<file path="src/rtl/uart_tx_fifo_pkg.sv">
// Shared definitions for the buffered UART transmitter: FSM states,
// frame geometry and the baud divider computation.
package uart_tx_fifo_pkg;

  typedef enum logic [1:0] {
    ST_IDLE  = 2'd0,
    ST_START = 2'd1,
    ST_DATA  = 2'd2,
    ST_STOP  = 2'd3
  } tx_state_e;

  localparam int FRAME_BITS = 10;
  localparam int DATA_BITS  = 8;

  // Clock cycles per serial bit; truncating division, no fractional correction.
  function automatic int calc_div(input int clk_freq, input int baud_rate);
    return clk_freq / baud_rate;
  endfunction

endpackage

</file>
<file path="src/rtl/uart_tx_fifo_sync_fifo.sv">
// Synchronous first-word-fall-through FIFO. o_data shows the head entry
// whenever o_empty is low. Pushes while full and pops while empty are ignored.
module sync_fifo #(
  parameter int WIDTH      = 8,
  parameter int DEPTH_LOG2 = 4
) (
  input  logic                  i_clk,
  input  logic                  i_rst_n,
  input  logic                  i_push,
  input  logic [WIDTH-1:0]      i_data,
  input  logic                  i_pop,
  output logic [WIDTH-1:0]      o_data,
  output logic [DEPTH_LOG2:0]   o_count,
  output logic                  o_full,
  output logic                  o_empty
);

  localparam int DEPTH = 2 ** DEPTH_LOG2;
  localparam int CW    = DEPTH_LOG2 + 1;

  logic [WIDTH-1:0]      mem_q [DEPTH];
  logic [DEPTH_LOG2-1:0] wr_ptr_q;
  logic [DEPTH_LOG2-1:0] rd_ptr_q;
  logic [DEPTH_LOG2:0]   count_q;
  logic [DEPTH_LOG2:0]   count_d;
  logic                  full_q;
  logic                  empty_q;
  logic                  push_s;
  logic                  pop_s;

  // Qualify the requests and compute the next occupancy.
  always_comb begin
    push_s  = i_push & ~full_q;
    pop_s   = i_pop & ~empty_q;
    count_d = count_q;
    case ({push_s, pop_s})
      2'b10:   count_d = count_q + CW'(1);
      2'b01:   count_d = count_q - CW'(1);
      default: count_d = count_q;
    endcase
  end

  // Pointers, occupancy and registered full/empty flags.
  always_ff @(posedge i_clk or negedge i_rst_n) begin
    if (!i_rst_n) begin
      wr_ptr_q <= '0;
      rd_ptr_q <= '0;
      count_q  <= '0;
      full_q   <= 1'b0;
      empty_q  <= 1'b1;
    end else begin
      if (push_s) wr_ptr_q <= wr_ptr_q + DEPTH_LOG2'(1);
      if (pop_s)  rd_ptr_q <= rd_ptr_q + DEPTH_LOG2'(1);
      count_q <= count_d;
      full_q  <= (count_d == CW'(DEPTH));
      empty_q <= (count_d == CW'(0));
    end
  end

  // Storage array; contents are don't-care once pointers are reset.
  always_ff @(posedge i_clk) begin
    if (push_s) mem_q[wr_ptr_q] <= i_data;
  end

  assign o_data  = mem_q[rd_ptr_q];
  assign o_count = count_q;
  assign o_full  = full_q;
  assign o_empty = empty_q;

endmodule

</file>
<file path="src/rtl/uart_tx_fifo.sv">
// Buffered 8N1 transmitter: bytes written through i_wr/o_bsy are queued in a
// FIFO and serialized LSB first on o_tx with contiguous back-to-back frames.
module uart_tx_fifo
  import uart_tx_fifo_pkg::*;
#(
  parameter int CLK_FREQ   = 48_000_000,
  parameter int BAUD_RATE  = 115_200,
  parameter int DEPTH_LOG2 = 4
) (
  input  logic                  i_clk,
  input  logic                  i_rst_n,
  input  logic                  i_wr,
  input  logic [7:0]            i_data,
  output logic                  o_bsy,
  output logic [DEPTH_LOG2:0]   o_count,
  output logic                  o_idle,
  output logic                  o_tx
);

  localparam int DIV   = calc_div(CLK_FREQ, BAUD_RATE);
  localparam int CNT_W = $clog2(DIV);
  localparam logic [CNT_W-1:0] CNT_LAST = CNT_W'(DIV - 1);
  localparam logic [2:0]       LAST_BIT = 3'(DATA_BITS - 1);

  tx_state_e   state_q;
  logic [CNT_W-1:0] baud_q;
  logic [2:0]  idx_q;
  logic [7:0]  shift_q;
  logic        tx_q;

  logic [7:0]  fifo_data_s;
  logic        fifo_empty_s;
  logic        baud_end_s;
  logic        pop_s;

  sync_fifo #(
    .WIDTH      (8),
    .DEPTH_LOG2 (DEPTH_LOG2)
  ) u_fifo (
    .i_clk   (i_clk),
    .i_rst_n (i_rst_n),
    .i_push  (i_wr),
    .i_data  (i_data),
    .i_pop   (pop_s),
    .o_data  (fifo_data_s),
    .o_count (o_count),
    .o_full  (o_bsy),
    .o_empty (fifo_empty_s)
  );

  // Pop the head when idle, or at the end of a stop bit so frames abut.
  always_comb begin
    baud_end_s = (baud_q == CNT_LAST);
    pop_s      = ~fifo_empty_s &
                 ((state_q == ST_IDLE) | ((state_q == ST_STOP) & baud_end_s));
    o_idle     = (state_q == ST_IDLE) & fifo_empty_s;
  end

  // Frame sequencer: state, baud counter, bit index, shifter and line driver.
  always_ff @(posedge i_clk or negedge i_rst_n) begin
    if (!i_rst_n) begin
      state_q <= ST_IDLE;
      baud_q  <= '0;
      idx_q   <= 3'd0;
      shift_q <= 8'd0;
      tx_q    <= 1'b1;
    end else begin
      case (state_q)
        ST_IDLE: begin
          baud_q <= '0;
          tx_q   <= 1'b1;
          if (!fifo_empty_s) begin
            shift_q <= fifo_data_s;
            tx_q    <= 1'b0;
            state_q <= ST_START;
          end
        end
        ST_START: begin
          if (baud_end_s) begin
            baud_q  <= '0;
            idx_q   <= 3'd0;
            tx_q    <= shift_q[0];
            state_q <= ST_DATA;
          end else begin
            baud_q <= baud_q + CNT_W'(1);
          end
        end
        ST_DATA: begin
          if (baud_end_s) begin
            baud_q <= '0;
            if (idx_q == LAST_BIT) begin
              tx_q    <= 1'b1;
              state_q <= ST_STOP;
            end else begin
              idx_q   <= idx_q + 3'd1;
              shift_q <= {1'b0, shift_q[7:1]};
              tx_q    <= shift_q[1];
            end
          end else begin
            baud_q <= baud_q + CNT_W'(1);
          end
        end
        ST_STOP: begin
          if (baud_end_s) begin
            baud_q <= '0;
            if (!fifo_empty_s) begin
              shift_q <= fifo_data_s;
              tx_q    <= 1'b0;
              state_q <= ST_START;
            end else begin
              tx_q    <= 1'b1;
              state_q <= ST_IDLE;
            end
          end else begin
            baud_q <= baud_q + CNT_W'(1);
          end
        end
        default: begin
          baud_q  <= '0;
          tx_q    <= 1'b1;
          state_q <= ST_IDLE;
        end
      endcase
    end
  end

  assign o_tx = tx_q;

endmodule
</file>
<file path="config.mk">
export PLATFORM = ihp-sg13g2
export DESIGN_NAME = uart_tx_fifo
export DESIGN_NICKNAME = d
export VERILOG_FILES = /design/src/rtl/uart_tx_fifo_pkg.sv /design/src/rtl/uart_tx_fifo_sync_fifo.sv /design/src/rtl/uart_tx_fifo.sv
export SDC_FILE = /design/constraint.sdc
export NUM_CORES = 1
export LEC_CHECK = 0
export ABC_AREA = 1
export BUFFER_PORTS_ARGS = -buffer_cell sg13g2_buf_4
export CORE_ASPECT_RATIO = 2
export CORE_MARGIN = 20
export CORE_UTILIZATION = 55
export DETAILED_ROUTE_END_ITERATION = 12
export GPL_TIMING_DRIVEN = 0
export PLACE_DENSITY = 0.74
export SYNTH_ARGS = -nofsm -noshare
export SYNTH_HDL_FRONTEND = slang
export SYNTH_SLANG_ARGS = --single-unit
</file>
<file path="constraint.sdc">
create_clock -name i_clk -period 1.6 [get_ports i_clk]
set_input_delay 0.16 -clock i_clk [delete_from_list [all_inputs] [get_ports i_clk]]
set_output_delay 0.16 -clock i_clk [all_outputs]
set_load 0.01 [all_outputs]
</file>
==> results of run 1 <==
-- through the flow --
step	power (W)	hold WS (ns)	cells	setup slack, ns	utilization (%)
2_1_floorplan	0.00967	0.257	1031	0.114	-
3_3_place_gp	0.0103	0.272	1049	-0.204	61.0
3_5_place_dp	0.0105	0.271	1102	-0.345	62.6
4_1_cts	0.0149	0.0300	1167	-0.0374	69.3
5_1_grt	0.0155	0.0301	1194	-0.157	70.5
6_report	0.0150	0.0470	1194	-0.0703	70.5
-- cells by family (layout without fill, tap and decap cells) --
logic type | Yosys count | count (layout) | synth area share, %
and+or+nand+nor | 399 | 399 | 22.9
xor gates and xnor gates | 8 | 8 | 0.812
other | 1 | 128 | 0.0507
DFF | 166 | 166 | 56.9
AOI/OAI and AO/OA | 214 | 214 | 14.0
buffers and inverters | 116 | 279 | 5.33
-- timing repair --
item	in CTS	in global routing
setup buffers	10	28
gates cloned	0	0
hold endpoints to repair	0	0
pin swaps	6	18
hold buffers	0	0
gates resized for setup	29	23
setup endpoints to repair	72	83
-- power groups by stage --
stage | Clock [W] | Sequential (W) | Combinational (W)
detailed placement | 0 | 0.00828 | 0.00222
finish | 0.00439 | 0.00825 | 0.00236
CTS | 0.00438 | 0.00824 | 0.00227
global placement | 0 | 0.00825 | 0.00209
floorplan | 0 | 0.00808 | 0.00159
global route | 0.00454 | 0.00833 | 0.00263
-- routing by layer --
layer,global-route usage (%),share of wire (%),up-vias
Metal3,12.8,32,480
Metal2,33.7,54,3505
Metal4,2.50,14,18
Metal1,-,-,3584
Metal5,0,0.35,-
-- path summary, 6_finish.rpt --
| path | to | start | slack, ns |
|---|---|---|---|
| min in group asynchronous | baud_q[8] | i_rst_n | 0.12 |
| worst min register to register | idx_q[1] | idx_q[1] | 0.28 |
| worst max-delay path | baud_q[1] | baud_q[0] | -0.07 |
| worst min-delay path | u_fifo.wr_ptr_q[0] | i_wr | 0.05 |
| max in group asynchronous | shift_q[6] | i_rst_n | 0.88 |
| worst max register to register | baud_q[1] | baud_q[0] | -0.07 |
-- cells in the mapped netlist (3+ instances only) --
cell type / instances
a21oi_1: 36
a221oi_1: 3
a22oi_1: 18
and2_1: 3
buf_1: 56
dfrbpq_1: 166
inv_1: 54
inv_4: 3
nand2_1: 188
nand2_2: 10
nand2b_1: 54
nand3_1: 82
nand4_1: 3
nor2_1: 31
nor2_2: 7
nor2b_1: 5
nor2b_2: 3
nor3_1: 11
o21ai_1: 154
xnor2_1: 6
-- flip-flops by register name (all words and copies together), names as in the netlist --
name,count
shift_q,8
idx_q,3
u_fifo.o_full,1
u_fifo.rd_ptr_q,4
state_q,2
u_fifo.o_count,5
baud_q,9
o_tx,1
u_fifo.o_empty,1
u_fifo.mem_q,128
u_fifo.wr_ptr_q,4
-- area by class of cell --
cell class,instances,area [sq um]
Buffer,56,445
Clock buffer,49,1500
Clock inverter,6,32.7
Fill cell,1229,7490
Inverter,59,347
Multi-Input combinational cell,621,5460
Sequential cell,166,8140
Tie cell,128,929
Timing Repair Buffer,109,1040
-- worst register-to-register path, delay by kind of cell (launching register included) --
| kind | cells | stage delay (ns) |
|---|---|---|
| DFF | 1 | 0.19 |
| and+or+nand+nor | 2 | 0.14 |
| buffers and inverters | 17 | 1.21 |
-- placed cells by master (no fill, tap or decap) --
master      n
a22oi_1    18
dfrbpq_1  164
a21o_1      1
o21ai_1   154
nor2b_2     3
a21oi_1    36
nand3_1    82
buf_1     120
inv_2       5
nand2_1   179
nor3_2      2
nor2b_1     5
inv_4       3
and2_1      3
buf_8      36
nand3b_1    1
dfrbpq_2    2
inv_1      57
nor2_1     27
tiehi     128
nor2_2     11
nand2b_1   54
buf_16     16
xor2_1      2
a21oi_2     2
nand2_2    19
buf_2      13
nand4_1     3
a221oi_1    3
xnor2_1     6
nor3_1     10
buf_4      29
==> flow_summary.json, run 1 <==
{
  "slew_viol_final": 0,
  "tap_cells": 0,
  "vdd_drop_max_mv": 23.5,
  "clkPwrFrac_pct": 29.2,
  "syn2layout_area_growth_pct": 25.0,
  "drc": 0,
  "seq_power_share_pct": 55.0,
  "wl_metal3_mm": 11.5,
  "p_comb_share_pct": 15.7,
  "syn_area_per_cell_sq_um": 15.8,
  "drt-total-wl_mm": 35.9,
  "switching_share_pct": 22.2,
  "syn_area_sq_mm": 0.0143,
  "period_needed_ns": 1.67,
  "crit_fanout": 2,
  "setup.worst_path.end_class": "flop",
  "powerDensity_mw_per_mm2": 839,
  "start_util_pct": 56.4,
  "die_area_sq_mm": 0.0413,
  "hpwlAfterDp_mm": 27.1,
  "switchingPower_w": 0.00334,
  "path_cells": "buf_1 > buf_1 > buf_1 > buf_1 > buf_1 > buf_1 > buf_1 > buf_1 > buf_1 > buf_1 > buf_1 > buf_1 > buf_1 > buf_1 > buf_1 > buf_1 > buf_2 > nor2_1 > nor3_2",
  "grt_start_max_net_pins": 17,
  "numPortBuffers": 18,
  "antenna_left": 0,
  "drv_fanout": 1,
  "h-tree-depth": 5,
  "synth_warnings": 1,
  "clk_pin_slew_ns": 0.03,
  "gp_congestion": 0.511,
  "slew_headroom_pct": 86.2,
  "crit_required_ns": 1.84,
  "path_buf_inv": 17,
  "leakagePower_nw": 575,
  "fmax_mhz": 599,
  "rsz0062_at_grt": "yes",
  "insertion_delay_ns": 0.37,
  "hold_viol_final": 0,
  "cts_sinks": 166,
  "vias": 7587,
  "violations": "max-fanout violations, negative setup slack",
  "synth.distinct_cells": 28,
  "core_sq_mm": 0.0254,
  "yosysSeqAreaShare_pct": 56.9,
  "grt_use_total_pct": 11.6,
  "synth-seq-cells": 166,
  "setup_ws_ns": -0.0703,
  "drtIter0Drc": 841,
  "yosys.area.top_type": "dfrbpq_1",
  "antenna_found_initial": 0,
  "placed_area_sq_mm": 0.0159,
  "grt_overflow_total": 0,
  "cp.depth": 19,
  "min_path_type": "in2reg",
  "worst_slew_pin_slew_ns": 0.347,
  "layout-drive-gt1-share_pct": 11.8,
  "synthTopCellsByArea": "dfrbpq_1 (57%), o21ai_1 (9.8%), nand2_1 (9.5%)",
  "die_h_um": 268,
  "arrival_ns": 1.91,
  "metal2_length_mm": 19.4,
  "finalSetupViolCount": 1,
  "finalInstanceArea_sq_mm": 0.0179,
  "route.metal4.wl_mm": 4.88,
  "synth_top_cell_area_share_pct": 56.9,
  "whs_path_depth": 3,
  "fin_skew_ns": 0.00584,
  "root_buffer": "buf_8",
  "grt_pass1_wl_mm": 51.3,
  "crit_slowest_cell": "dfrbpq_2",
  "die_w_um": 154,
  "start_kind": "flop",
  "ys.flop_type": "dfrbpq_1",
  "drtPass1Iterations": 4,
  "critPathKind": "reg2reg",
  "avgRoutedWirePerCell_um": 30.1,
  "max_stage_delay_ns": 0.19,
  "path_delay_family": "buffers and inverters",
  "viasPerCell": 6.35,
  "maxCapViolations": 0,
  "internal-power_w": 0.0117,
  "finalSetupTns_ns": -0.0703,
  "fin_nets": 1201,
  "cts_buffers": 49,
  "synth_cells": 904,
  "clockBufferDepth": 3,
  "grt_pass1_vias": 6700,
  "critical_path.most_common_cell": "buf_1",
  "rows": 59,
  "ios": 19,
  "diodes": 0,
  "cts_tree": "done",
  "reg2reg_depth": 19,
  "period_share_pct": 104,
  "status": "finished, violations left"
}
Note: power is estimated with default switching activity, not from simulation.
==> run 2: changes to the inputs <==
--- a/config.mk
+++ b/config.mk
@@ -11,8 +11,9 @@
 export CORE_MARGIN = 20
 export CORE_UTILIZATION = 55
 export DETAILED_ROUTE_END_ITERATION = 12
-export GPL_TIMING_DRIVEN = 0
+export GPL_TIMING_DRIVEN = 1
 export PLACE_DENSITY = 0.74
 export SYNTH_ARGS = -nofsm -noshare
 export SYNTH_HDL_FRONTEND = slang
 export SYNTH_SLANG_ARGS = --single-unit
+export TNS_END_PERCENT = 30
==> run 2 against run 1 <==
The run ends with max-fanout violations unresolved; flip-flop and latch count did not move; combinational power is 6% lower; die area is the same; clock-buffer cell count unchanged; cell area down 1.4%; first-iteration DRC count fell by 53%; critical path type unchanged; largest power group unchanged.
==> flow_summary.json, run 2 (synthesis gave the netlist of run 1 again) <==
{
  "arrival_ns": 1.78,
  "rows": 59,
  "crit_path_start": "baud_q[0]",
  "hpwlAfterDp_mm": 20.8,
  "powerDensity_mw_per_mm2": 839,
  "core_sq_mm": 0.0254,
  "die_w_um": 154,
  "largestRegisters": "u_fifo.mem_q (128), baud_q (9), shift_q (8)",
  "die_area_sq_mm": 0.0413,
  "drv_fanout": 1,
  "path_cells": "nand2_2 > nor3_2 > nand3_1 > buf_4 > nand2_2 > nand3_1 > buf_4 > nand2_2 > a21oi_2 > xnor2_1 > nor2_2 > nor2b_2 > inv_2 > nor2_2 > nand2_2 > nor2_2",
  "fin_util_pct": 69.5,
  "largest_reg_flops": 128,
  "finalPower_w": 0.0148,
  "setup_ws_ns": 0.0669,
  "gp_congestion": 0.464,
  "crit-reg2reg-launch": "baud_q[0]",
  "clockBufferDepth": 3,
  "cts_sinks": 166,
  "vias": 6931,
  "antenna_found_initial": 0,
  "start_util_pct": 56.4,
  "clk_pin_slew_ns": 0.03,
  "crit_slowest_cell": "dfrbpq_2",
  "worst_slew_pin_slew_ns": 0.356,
  "fin_nets": 1176,
  "viasPerCell": 5.93,
  "hold_viol_final": 0,
  "period_share_pct": 95.8,
  "root_buffer": "buf_8",
  "cts_tree": "done",
  "wl_metal3_mm": 10.2,
  "finalSetupViolCount": 0,
  "max_stage_delay_ns": 0.19,
  "crit_fanout": 5,
  "placed_area_sq_mm": 0.0160,
  "avgRoutedWirePerCell_um": 24.2,
  "final_common_cell": "nand2_1",
  "crit_required_ns": 1.85,
  "path_buf_inv": 3,
  "top_register": "u_fifo.mem_q",
  "grt_overflow_total": 0,
  "antenna_left": 0,
  "metal2_length_mm": 16.2,
  "hold_path_startpoint": "i_data[5]",
  "layout_common_cells": "nand2_1 (185), dfrbpq_1 (164), o21ai_1 (154)",
  "grt_start_max_net_pins": 17,
  "diodes": 0,
  "tap_cells": 0,
  "finalInstanceArea_sq_mm": 0.0176,
  "path_delay_family": "simple AND/OR/NAND/NOR gates",
  "status": "finished, violations left",
  "ios": 19,
  "violations": "max-fanout violations",
  "cts_buffers": 49,
  "grt_use_total_pct": 9.41,
  "finalSetupTns_ns": 0,
  "leakagePower_nw": 600,
  "fin_skew_ns": 0.00665,
  "rsz0062_at_grt": "yes",
  "maxCapViolations": 0,
  "numPortBuffers": 18,
  "route.metal4.wl_mm": 1.85,
  "drtIter0Drc": 399,
  "layout-drive-gt1-share_pct": 10.9,
  "slew_viol_final": 0,
  "drtPass1Iterations": 5,
  "critical_path.most_common_cell": "nand2_2",
  "grt_pass1_vias": 6612,
  "drt-total-wl_mm": 28.3,
  "vdd_drop_max_mv": 9.88,
  "slew_headroom_pct": 85.8,
  "min_path_type": "in2reg",
  "h-tree-depth": 5,
  "period_needed_ns": 1.53,
  "drc": 0,
  "fmax_mhz": 652,
  "grt_pass1_wl_mm": 43.9,
  "critPathKind": "reg2reg",
  "place_ws_ns": 0.0314,
  "die_h_um": 268,
  "insertion_delay_ns": 0.37,
  "setup.worst_path.end_class": "flop",
  "syn2layout_area_growth_pct": 23.3,
  "start_kind": "flop"
}
## run 2: changes by cell type in the layout (fill, tap and decap cells not counted), sizes merged
cell,delta
dlygate4sd3,+1
buf,-26
## run 2: what timing repair did
| action | in CTS | in global routing |
|---|---|---|
| hold buffers | 1 | 0 |
| setup endpoints to repair | 0 | 9 |
| resized for setup | 0 | 11 |
| setup buffers | 0 | 10 |
| hold endpoints to repair | 3 | 0 |
## run 2: area by class of cell
type,count,area [sq um]
Timing Repair Buffer,140,1270
Sequential cell,166,8140
Clock inverter,6,32.7
Inverter,59,343
Tie cell,128,929
Fill cell,1194,7730
Multi-Input combinational cell,621,5420
Clock buffer,49,1500
## run 2: per-layer routing
metal,vias to the layer above,track usage (%),share of wire [%]
Metal3,256,11.9,36
Metal5,-,0,0.11
Metal2,3131,27.2,57
Metal4,5,0.438,6.6
Metal1,3539,-,-
## run 2: report_power, final
group | total [W] | switching [W] | internal [W]
sequential | 0.00823 | 0.000547 | 0.00768
combinational | 0.00221 | 0.00121 | 0.00100
clock | 0.00435 | 0.00138 | 0.00297
total | 0.0148 | 0.00314 | 0.0117
## run 2: through the flow
| stage | hold WS [ns] | std cells |
|---|---|---|
| 6_report | 0.0279 | 1169 |
| 5_1_grt | 0.0172 | 1169 |
| 4_1_cts | 0.00918 | 1159 |
| 3_5_place_dp | 0.270 | 1103 |
| 3_3_place_gp | 0.268 | 1103 |
| 2_1_floorplan | 0.257 | 1031 |
## run 2: worst min-delay path, cell delays in order
cell	delay, ns
buf_4	0.06
inv_1	0.07
o21ai_1	0.07
## run 2: final timing paths
| path | cells past startpoint | slack (ns) | to |
|---|---|---|---|
| max | 16 | 0.07 | u_fifo.o_full |
| max reg2reg | 16 | 0.07 | u_fifo.o_full |
| min in group asynchronous | 2 | 0.37 | o_tx |
| min reg2reg | 1 | 0.26 | baud_q[0] |
| min | 3 | 0.03 | u_fifo.mem_q[5][5] |
| max in group asynchronous | 4 | 0.75 | u_fifo.wr_ptr_q[2] |
==> run 3: changes to the inputs <==
==> constraint.sdc (replaced) <==
create_clock -name i_clk -period 1.6 [get_ports i_clk]
set_input_delay 0.08 -clock i_clk [delete_from_list [all_inputs] [get_ports i_clk]]
set_output_delay 0.08 -clock i_clk [all_outputs]
set_load 0.01 [all_outputs]
==> run 3 against run 2 <==
The flow still finishes with violations (max-fanout violations); sequential power about the same; cell count barely moved; largest power group unchanged; flip-flop and latch count did not move; power is 0.10% higher; global-route usage shrank 0.12 points; sequential share of layout area decreased by 0.18 points; highest routed layer unchanged; core utilization grew 0.29 points; via count decreased by 1.3%.
==> flow_summary.json, run 3 (synthesis gave the netlist of run 1 again) <==
{
  "crit_fanout": 5,
  "diodes": 0,
  "fmax_mhz": 648,
  "die_h_um": 268,
  "slew_headroom_pct": 85.1,
  "fin_nets": 1177,
  "critPathKind": "reg2reg",
  "start_kind": "flop",
  "fin_skew_ns": 0.00652,
  "path_delay_family": "simple AND/OR/NAND/NOR gates",
  "hpwlAfterDp_mm": 20.5,
  "crit-reg2reg-launch": "baud_q[6]",
  "core_sq_mm": 0.0254,
  "drtIter0Drc": 445,
  "instances_no_fill": 1170,
  "worst_slew_pin_slew_ns": 0.374,
  "die_area_sq_mm": 0.0413,
  "status": "finished, violations left",
  "finalInstanceArea_sq_mm": 0.0177,
  "vias": 6841,
  "regToRegSetupSlack_ns": 0.06,
  "h-tree-depth": 5,
  "vdd_drop_max_mv": 16.7,
  "grt_use_total_pct": 9.29,
  "max_stage_delay_ns": 0.21,
  "critical_path.most_common_cell": "nor2_2",
  "crit_slowest_cell": "nand4_1",
  "drc": 0,
  "hold_path_startpoint": "i_data[1]",
  "die_w_um": 154,
  "numPortBuffers": 18,
  "drv_fanout": 1,
  "reg2reg_depth": 15,
  "clockBufferDepth": 3,
  "placed_area_sq_mm": 0.0159,
  "finalSetupTns_ns": 0,
  "cts_sinks": 166,
  "viasPerCell": 5.85,
  "ios": 19,
  "antenna_found_initial": 0,
  "finalSetupViolCount": 0,
  "whs_path_depth": 3,
  "grt_overflow_total": 0,
  "cp.depth": 15,
  "leakagePower_nw": 588,
  "insertion_delay_ns": 0.37,
  "drtPass1Iterations": 5,
  "min_path_type": "in2reg",
  "top_register": "u_fifo.mem_q",
  "maxCapViolations": 0,
  "avgRoutedWirePerCell_um": 23.6,
  "path_buf_inv": 4,
  "path_cells": "inv_1 > nand2_1 > nor2_2 > nand3_1 > buf_4 > nand2_2 > nand3_1 > buf_4 > nand2_2 > a21oi_2 > nand4_1 > buf_1 > a21oi_2 > nor2_2 > nor2_2",
  "seqCellArea_sq_mm": 0.00814,
  "multi_input_area_sq_mm": 0.00544,
  "antenna_left": 0,
  "grt_pass1_vias": 6613,
  "layout-drive-gt1-share_pct": 11.6,
  "placed_cells": 1098,
  "drt-total-wl_mm": 27.6,
  "fin_util_pct": 69.8,
  "fill_cells": 1224,
  "syn2layout_area_growth_pct": 23.8,
  "tap_cells": 0,
  "rsz0062_at_grt": "yes",
  "largest_reg_flops": 128,
  "largestRegisters": "u_fifo.mem_q (128), baud_q (9), shift_q (8)",
  "grt_pass1_wl_mm": 43.8,
  "root_buffer": "buf_8",
  "clk_pin_slew_ns": 0.03,
  "rr_endpoint": "u_fifo.o_full",
  "violations": "max-fanout violations",
  "final_common_cell": "nand2_1",
  "period_needed_ns": 1.54,
  "powerDensity_mw_per_mm2": 836,
  "hold_path_end": "u_fifo.mem_q[6][1]",
  "rows": 59,
  "setup.worst_path.end_class": "flop",
  "period_share_pct": 96.5,
  "start_util_pct": 56.4,
  "gp_congestion": 0.464,
  "cts_tree": "done",
  "slew_viol_final": 0,
  "arrival_ns": 1.79,
  "crit_required_ns": 1.85,
  "layout_common_cells": "nand2_1 (183), dfrbpq_1 (163), o21ai_1 (154)",
  "finalPower_w": 0.0148,
  "grt_start_max_net_pins": 17,
  "hold_viol_final": 0,
  "cts_buffers": 49
}
[run 3: cell count changes in the layout (fill, tap and decap cells not counted), sizes merged]
| cell | delta |
|---|---|
| dlygate4sd3 | +5 |
| buf | -4 |
[run 3: power breakdown]
part / switching [W] / internal [W]
clock network: 0.00137 / 0.00297
logic: 0.00122 / 0.00102
registers: 0.000539 / 0.00768
[run 3: what timing repair did]
item,in CTS,in global routing
pin swaps,1,14
hold endpoints to repair,11,0
gates resized for setup,0,13
endpoints found under the setup margin,1,3
hold buffers,6,0
setup buffers,1,10
[run 3: final cells by class]
| class | instances | share of cell area [%] |
|---|---|---|
| timing repair buffer | 141 | 7.48 |
| clock buffer | 49 | 8.49 |
| clock inverter | 6 | 0.184 |
| tie | 128 | 5.25 |
| multi-input combinational | 621 | 30.7 |
| sequential | 166 | 45.9 |
| inverter | 59 | 1.93 |
[run 3: worst min-delay path: cells and delay by family]
family                 cells  cell delay, ns
AOI/OAI and AO/OA          1            0.09
buffers and inverters      2            0.17
[run 3: worst max-delay path by stage]
stage,startpoint,endpoint,slack (ns)
6_report,baud_q[6],u_fifo.o_full,0.06
5_1_grt,baud_q[6],u_fifo.o_empty,-0.12
2_1_floorplan,baud_q[0],u_fifo.o_empty,0.11
4_1_cts,baud_q[0],u_fifo.o_empty,0.05
3_3_place_gp,baud_q[6],u_fifo.o_empty,0.05
3_5_place_dp,baud_q[0],u_fifo.o_empty,0.005
[run 3: layer usage]
layer	wire [um]	global-route usage [%]
Metal4	1650	0.306
Metal2	16100	27.1
Metal3	9760	11.6
Metal5	24	0
[run 3: metrics by stage]
stage / worst slack, ns / hold WS, ns
floorplan: 0.114 / 0.177
finish: 0.0566 / 0.00380
detailed placement: 0.00508 / 0.276
CTS: 0.0522 / 0.000834
global placement: 0.0495 / 0.268
global route: -0.116 / 0.00946
